File: src/rtl/uart_rx_sampler.sv
// UART receive front end: rx synchroniser, 16x oversampling tick generator and
// start/data/stop deframer that strobes each byte into the downstream rx FIFO.
//
//   state | meaning
//   ------+---------------------------------------------------------------
//   IDLE  | line idle, waiting for rx_s low (start edge)
//   START | counting to mid start bit, re-checking the line there
//   DATA  | sampling DBIT data bits at mid-bit, LSB first
//   STOP  | counting through the stop bit, sampling at its end tick
//   BRK   | line stuck low after a bad stop bit; wait for it to go high
module uart_rx_sampler #(
    parameter int DBIT    = 8,
    parameter int SB_TICK = 16,
    parameter int DVSR_W  = 11
) (
    input  logic              CLK_I,
    input  logic              RST_I,
    input  logic [DVSR_W-1:0] dvsr,
    input  logic              rx,
    output logic [DBIT-1:0]   dout,
    output logic              rx_done_tick,
    output logic              frame_err,
    output logic              busy
);

    localparam int S_W = (SB_TICK > 16) ? $clog2(SB_TICK) : 4;
    localparam int N_W = (DBIT > 1) ? $clog2(DBIT) : 1;

    localparam logic [S_W-1:0] S_MID  = S_W'(7);
    localparam logic [S_W-1:0] S_LAST = S_W'(15);
    localparam logic [S_W-1:0] S_STOP = S_W'(SB_TICK - 1);
    localparam logic [N_W-1:0] N_LAST = N_W'(DBIT - 1);

    typedef enum logic [2:0] {
        IDLE,
        START,
        DATA,
        STOP,
        BRK
    } state_t;

    state_t            state;
    logic              rx_meta;
    logic              rx_s;
    logic [DVSR_W-1:0] c;
    logic              tick;
    logic [S_W-1:0]    s;
    logic [N_W-1:0]    n;
    logic [DBIT-1:0]   b;

    always_ff @(posedge CLK_I or posedge RST_I) begin
        if (RST_I) begin
            rx_meta <= 1'b1;
            rx_s    <= 1'b1;
        end else begin
            rx_meta <= rx;
            rx_s    <= rx_meta;
        end
    end

    // >= rather than == so a divisor lowered below the current count fires at once
    assign tick = (c >= dvsr);

    always_ff @(posedge CLK_I or posedge RST_I) begin
        if (RST_I) begin
            c <= '0;
        end else if (tick) begin
            c <= '0;
        end else begin
            c <= c + 1'b1;
        end
    end

    always_ff @(posedge CLK_I or posedge RST_I) begin
        if (RST_I) begin
            state        <= IDLE;
            s            <= '0;
            n            <= '0;
            b            <= '0;
            dout         <= '0;
            rx_done_tick <= 1'b0;
            frame_err    <= 1'b0;
        end else begin
            rx_done_tick <= 1'b0;
            case (state)
                IDLE: begin
                    if (!rx_s) begin
                        s     <= '0;
                        state <= START;
                    end
                end
                START: begin
                    if (tick) begin
                        if (s == S_MID) begin
                            if (!rx_s) begin
                                s     <= '0;
                                n     <= '0;
                                state <= DATA;
                            end else begin
                                state <= IDLE;
                            end
                        end else begin
                            s <= s + 1'b1;
                        end
                    end
                end
                DATA: begin
                    if (tick) begin
                        if (s == S_LAST) begin
                            s <= '0;
                            b <= {rx_s, b[DBIT-1:1]};
                            if (n == N_LAST) begin
                                state <= STOP;
                            end else begin
                                n <= n + 1'b1;
                            end
                        end else begin
                            s <= s + 1'b1;
                        end
                    end
                end
                STOP: begin
                    if (tick) begin
                        if (s == S_STOP) begin
                            s            <= '0;
                            dout         <= b;
                            frame_err    <= ~rx_s;
                            rx_done_tick <= 1'b1;
                            state        <= rx_s ? IDLE : BRK;
                        end else begin
                            s <= s + 1'b1;
                        end
                    end
                end
                BRK: begin
                    if (rx_s) begin
                        state <= IDLE;
                    end
                end
                default: state <= IDLE;
            endcase
        end
    end

    assign busy = (state != IDLE);

endmodule
File: config.mk
export PLATFORM = ihp-sg13g2
export DESIGN_NAME = uart_rx_sampler
export DESIGN_NICKNAME = d
export VERILOG_FILES = /design/src/rtl/uart_rx_sampler.sv
export SDC_FILE = /design/constraint.sdc
export NUM_CORES = 1
export LEC_CHECK = 0
export BUFFER_PORTS_ARGS = -buffer_cell sg13g2_buf_4
export CAP_MARGIN = 20
export CORE_ASPECT_RATIO = 1.1
export CORE_UTILIZATION = 52
export DETAILED_ROUTE_END_ITERATION = 10
export PLACE_DENSITY = 0.77
export SLEW_MARGIN = 10
export SYNTH_ARGS = -nofsm -noshare
export SYNTH_HDL_FRONTEND = slang
export SYNTH_SLANG_ARGS = --single-unit
File: constraint.sdc
create_clock -name CLK_I -period 1.39 [get_ports CLK_I]
set_input_delay 0.139 -clock CLK_I [delete_from_list [all_inputs] [get_ports CLK_I]]
set_output_delay 0.139 -clock CLK_I [all_outputs]
set_load 0.02 [all_outputs]
==> metrics.txt, run 1 <==
register area=0.00202 mm²; TritonCTS clock tree=done; IO Count=25; most instantiated cells after synthesis=dfrbpq_1, nor2_1, mux2_1; Initial Util=55.6%; Placer Congestion=0.477; Util after Layout=68.6%; worst skew pair latency=0.22 ns; cell taking the most area after synthesis=dfrbpq_1; Core ar.=0.00663 mm²; CTS H-tree depth=3; # diodes=0; count leader, synth=dfrbpq_1; worst slew pin tran=0.310 ns; Synth top area share=54.5%; top cells by area, synth=dfrbpq_1, mux2_1, nor2_1, nand2_1, xnor2_1; syn_nets=217; Tmin final=1.38 ns; Vias/cell=5.73; final slew viol count=0; reg2reg end=dout[2]; CTS max path bufs=2; P&R area growth vs syn=23.2%; Max FO, Critical Path=5; Required @ worst endpoint=between 1 and 1.5 ns; worst hold slack=between 0.03 and 0.04 ns; final setup fails=0; max-fanout violation count=0; detailed-route via count=1581; Hold Crit Class=input port to flop; pin count of the biggest net entering global routing=9; Slew HR=87.6%; Worst Reg-to-Reg Cells=8; DRC Markers=0; DR iter-0 viols=59; Yosys cell types=30; HPWL after detailed placement=roughly 4300 µm; CP Capture Type=flop; PwrDens=647 mW/mm²; Routed Antenna Nets=0; die area=between 0.01 and 0.015 mm²; status=complete, no violations; Achievable Freq=approximately 0.72 GHz; nets@finish=285; first-pass GRT wire length=9370 µm; Critical Path AT=1.49 ns; Worst Setup SP=c[7]; row count=22; CTS root buf=buf_4; Multi-input gate area=between 0.0015 and 0.002 mm²; Max IR drop VDD=5.89 mV; crit path launch type=flop; wire length per cell=20.7 µm; Worst setup endpoint=dout[2]; total CTS buffers=9; clk sinks=41; sequential share of the synthesized area=54.5%; die height=~120 µm; fillcell total=about 300; period utilization=~99%; clk_skew=0.00463 ns; total gr overflow=0; non-filler cells, final=276; Pleak=162 nW; Worst Setup Path Type=flop to flop; DRT Pass-1 Iters=4; vias in the first global route=1627; share of layout cells above drive strength 1=19.9%; worst r2r src=c[7]; initial antenna violation count=0; overall power=2.94 mW; Inst Count DP=254; synthesized instance count=between 200 and 250; number of buffers added on ports=24; ys flop type=dfrbpq_1; Hold Vio Cnt, Final=0; Avg Inst Size Synth=18.2 µm²; Worst R2R Setup Slack=roughly 0.0093 ns; TAP cells=0; width of the chip=roughly 120 µm; Synth Register Bits=41; global-route usage over all layers=between 5 and 6%; Worst-path clk slew=around 0.040 ns; RSZ-0062 raised after global routing=yes; max_cap viols=0; cell area after synthesis=0.00369 mm²; Yosys warnings=1; routed wire length=between 5000 and 6000 µm
## metrics by stage
step           worst slack (ns)  area [µm²]  setup TNS [ns]
6_report                0.00929        4540               0
2_1_floorplan           -0.0847        3700          -0.691
5_1_grt                  -0.126        4540           -1.94
3_5_place_dp            -0.0203        4290          -0.123
4_1_cts                 -0.0105        4470         -0.0326
3_3_place_gp             0.0143        4290               0
## report_power, final
part           switching (mW)  internal [mW]
clock                   0.278          0.253
sequential              0.101           1.83
combinational           0.258          0.225
total                   0.637           2.30
## area by class of cell
cell class / count / share of cell area (%)
Sequential cell: 41 / 44.4
Clock inverter: 7 / 0.839
Multi-Input combinational cell: 144 / 35.1
Clock buffer: 9 / 2.88
Timing Repair Buffer: 60 / 15.1
Inverter: 15 / 1.80
## how the worst min path moves through the flow
| stage | startpoint | end | slack, ns | depth (start not counted) |
|---|---|---|---|---|
| 2_1_floorplan | rx_meta | rx_s | 0.18 | 0 |
| 3_3_place_gp | rx_meta | rx_s | 0.18 | 0 |
| 3_5_place_dp | rx_meta | rx_s | 0.18 | 0 |
| 4_1_cts | rx | rx_meta | 0.02 | 2 |
| 5_1_grt | rx | rx_meta | 0.006 | 2 |
| 6_report | rx | rx_meta | 0.03 | 2 |
## sequential cells by signal, summed over array words and instances (netlist names)
register,cells
c,11
dout,8
rx_done_tick,1
s,4
frame_err,1
rx_s,1
n,3
b,8
rx_meta,1
state,3
## cell families after synthesis
group / count (synthesis) / synth area share [%]
compound gates: 28 / 7.87
xor+xnor: 13 / 5.12
simple gates: 84 / 20.3
mux: 19 / 9.40
flops: 41 / 54.5
buf+inv: 18 / 2.85
## worst max-delay path, cell delays in order (launching register included)
cell      delay [ns]
dfrbpq_2        0.19
xor2_1          0.10
nor3_2          0.12
nand4_1         0.14
o21ai_1         0.16
nor2_2          0.08
or4_1           0.24
buf_4           0.11
mux2_1          0.13
## layout by cell type, fill, tap and decap left out, types with 4 or more instances in the layout
cell,instances
a21oi_1,9
a221oi_1,5
buf_1,28
buf_4,36
dfrbpq_1,37
dfrbpq_2,4
inv_1,22
mux2_1,18
nand2_1,17
nand2b_1,6
nand3_1,10
nor2_1,24
nor2b_1,5
o21ai_1,10
xnor2_1,7
xor2_1,6
## timing repair
| item | in CTS | in global routing |
|---|---|---|
| hold buffers | 0 | 0 |
| cloned | 0 | 0 |
| pin swaps | 4 | 9 |
| setup buffers | 1 | 5 |
| setup endpoints to repair | 10 | 31 |
| gates resized for setup | 1 | 9 |
## per-layer routing
metal	wire length, µm	up-vias	track usage [%]
Metal1	-	874	-
Metal2	3210	686	15.2
Metal3	2380	21	8.97
Metal4	142	0	0
Metal5	0	-	0
Power figures use the tool's default switching activity.
==> run 2: changes to the inputs <==
ABC_AREA = 1   (was default)
CORE_UTILIZATION = 53   (was 52)
HOLD_SLACK_MARGIN = 0.08   (was default)
PLACE_DENSITY = 0.78   (was 0.77)
==> run 2 against run 1 <==
Effect of this change:
- first-iteration DRC count up 64%
- clock power shrank 2%
- total power rose by 11%
- synthesized area increased by 11%
- cell count grew 24%
- maximum frequency rose by 7.9%
- global-route usage is 0.24 points higher
- worst hold slack better by 0.17 ns
==> metrics.txt, run 2 <==
status=complete, no violations; final setup margin=0.110 ns (+0.101 ns); Required @ worst endpoint=1.50 ns (about the same); dpl ws=0.0472 ns (+0.0675 ns); hold path startpoint=rx_meta; DR iter-0 viols=97 (+64%); final setup fails=0 (unchanged); clk_skew=0.00724 ns (+0.00261 ns); CP Capture Type=flop; register area=0.00202 mm² (about the same); Synth top area share=48.9% (-5.5 points); fillcell total=415 (+37%); hold path cells=0 (-2); Top reg by flops=c; reg2reg end=b[5]; initial antenna violation count=0 (unchanged); worst hold slack=0.199 ns (+0.166 ns); worst slew pin tran=0.242 ns (-0.0682 ns); synthesized instance count=282 (+39%); Slew HR=90.3% (+2.7 points); PwrDens=692 mW/mm² (+6.8%); Pleak=201 nW (+24%); sequential share of the synthesized area=48.9% (-5.5 points); largest registers=c: 11 flops, b: 8 flops, dout: 8 flops; Vias/cell=5.72 (-0.21%); ys flop type=dfrbpq_1; P&R area growth vs syn=14.6%; TritonCTS clock tree=done; Worst Setup Path Type=flop to flop; CTS max path bufs=2 (unchanged); Placer Congestion=0.451 (-5.5%); worst skew pair latency=0.23 ns (about the same); Achievable Freq=0.781 GHz (+7.9%); Worst Hold End=rx_s; Core ar.=0.00758 mm² (+14%); HPWL after detailed placement=4690 µm (+9.3%); syn_nets=296 (+36%); top cells by area, synth=dfrbpq_1, nand2_1, nand3_1, inv_1, nor2_1; most instantiated cells after synthesis=nand2_1, dfrbpq_1, inv_1; Yosys cell types=24 (-20%); DRC Markers=0 (unchanged); nets@finish=351 (+23%); Critical Path AT=1.39 ns (-0.10 ns); Hold Vio Cnt, Final=0 (unchanged); xor/xnor cell area share of the yosys netlist=0.354% (-4.8 points); global-route usage over all layers=6.06% (+0.24 points); most frequent cells in the layout=nand2_1, inv_1, dfrbpq_1; vias in the first global route=1928 (+19%); CTS H-tree depth=3 (unchanged); period utilization=92.1% (-7.3 points); Max FO, Critical Path=8 (+3); Avg Inst Size Synth=14.6 µm² (-20%); crit path launch type=flop; Routed Antenna Nets=0 (unchanged); Worst Reg-to-Reg Cells=17 (+9); IO Count=25 (unchanged); share of layout cells above drive strength 1=21.1% (+1.1 points); sum of negative setup slack=0 ns (unchanged); count leader, synth=nand2_1; pin count of the biggest net entering global routing=9 (unchanged); final slew viol count=0 (unchanged); commonest non-fill, non-tap cell in the layout=nand2_1; Worst Setup SP=c[0]; TAP cells=0 (unchanged); Worst R2R Setup Slack=0.11 ns (+0.10 ns); Synth Register Bits=41 (unchanged); Yosys warnings=1 (unchanged); max-fanout violation count=0 (unchanged); # diodes=0 (unchanged); Initial Util=54.2% (-1.5 points); mux cell area share after synthesis=0% (-9.4 points); CTS root buf=buf_4; simple-gate area share of the yosys netlist=37.0% (+17 points); total CTS buffers=9 (unchanged); width of the chip=119 µm (+3.1%); DRT Pass-1 Iters=4 (unchanged); worst r2r src=c[0]; detailed-route via count=1955 (+24%); cell area after synthesis=0.00410 mm² (+11%); total gr overflow=0 (unchanged); die area=0.0151 mm² (+6.5%); Hold Crit Class=flop to flop; row count=24 (+9.1%); number of buffers added on ports=24 (unchanged); die height=127 µm (+3.2%); routed wire length=6200 µm (+8.3%); clk sinks=41 (unchanged); Util after Layout=62.1% (-6.5 points); wire length per cell=18.1 µm (-13%); max_cap viols=0 (unchanged); cell taking the most area after synthesis=dfrbpq_1; Max IR drop VDD=8.07 mV (+37%); largest family of logic cells by synthesized area=simple AND/OR/NAND/NOR gates; first-pass GRT wire length=10300 µm (+10%); number of flip-flops in the largest register=11 (unchanged); Multi-input gate area=0.00170 mm² (+6.5%); Tmin final=1.28 ns (-0.101 ns); Worst-path clk slew=0.05 ns (about the same); post-synthesis compound-gate area fraction=3.35% (-4.5 points)
[run 2: worst max path at each step]
stage               endpoint  cells after the start  slack, ns
floorplan               b[1]                     16       0.29
global placement     dout[1]                     16       0.09
detailed placement   dout[6]                     16       0.05
CTS                  dout[6]                     16       0.04
global route            b[2]                     15      -0.04
finish                  b[5]                     17       0.11
[run 2: cell families (layout without fill, tap and decap cells)]
| logic type | after synthesis | count (layout) |
|---|---|---|
| flops | 41 | 41 |
| simple gates | 179 | 179 |
| buf+inv | 47 | 107 |
| xor+xnor | 1 | 1 |
| compound gates | 14 | 14 |
[run 2: power by group]
group | switching (mW) | internal, mW
logic | 0.491 | 0.319
clock network | 0.267 | 0.253
registers | 0.0848 | 1.84
total | 0.843 | 2.41
[run 2: final cells by class]
cell class / instances / share of cell area (%)
Sequential cell: 41 / 42.9
Multi-Input combinational cell: 194 / 36.1
Timing Repair Buffer: 53 / 12.9
Inverter: 38 / 4.55
Clock buffer: 9 / 2.78
Clock inverter: 7 / 0.810
[run 2: through the flow]
stage                     std cells  power [mW]  cell area (µm²)
after floorplan                 282        2.53             4100
after global placement          316        2.65             4410
after detailed placement        316        2.67             4410
after CTS                       333        3.20             4590
after global routing            342        3.45             4700
final                           342        3.25             4700
[run 2: critical path, stage by stage, from the launching register on]
cell and delay (ns):
dfrbpq_2 0.19, inv_1 0.03, nand2_1 0.03, nand2_1 0.06
nand2_2 0.05, nand2_2 0.05, nand2_2 0.04, nand2_2 0.04
nand2_1 0.03, nand2_1 0.05, nand2_1 0.05, nand2_2 0.07
nand2_2 0.08, buf_1 0.10, nand3_1 0.09, buf_4 0.12
nand2_1 0.04, nand2_1 0.05
[run 2: timing repair]
item / in CTS / in global routing
resized for setup: 0 / 14
hold buffers: 1 / 0
setup buffers: 0 / 10
setup endpoints to repair: 0 / 27
endpoints found under the hold margin: 1 / 0
[run 2: layer usage]
metal | up-vias | part of all wire (%) | wire length, µm | GRT usage [%]
Metal2 | 851 | 53 | 3280 | 15.7
Metal5 | - | 0 | 0 | 0
Metal4 | 0 | 4.2 | 263 | 0.0637
Metal1 | 1056 | - | - | -
Metal3 | 48 | 43 | 2660 | 9.29
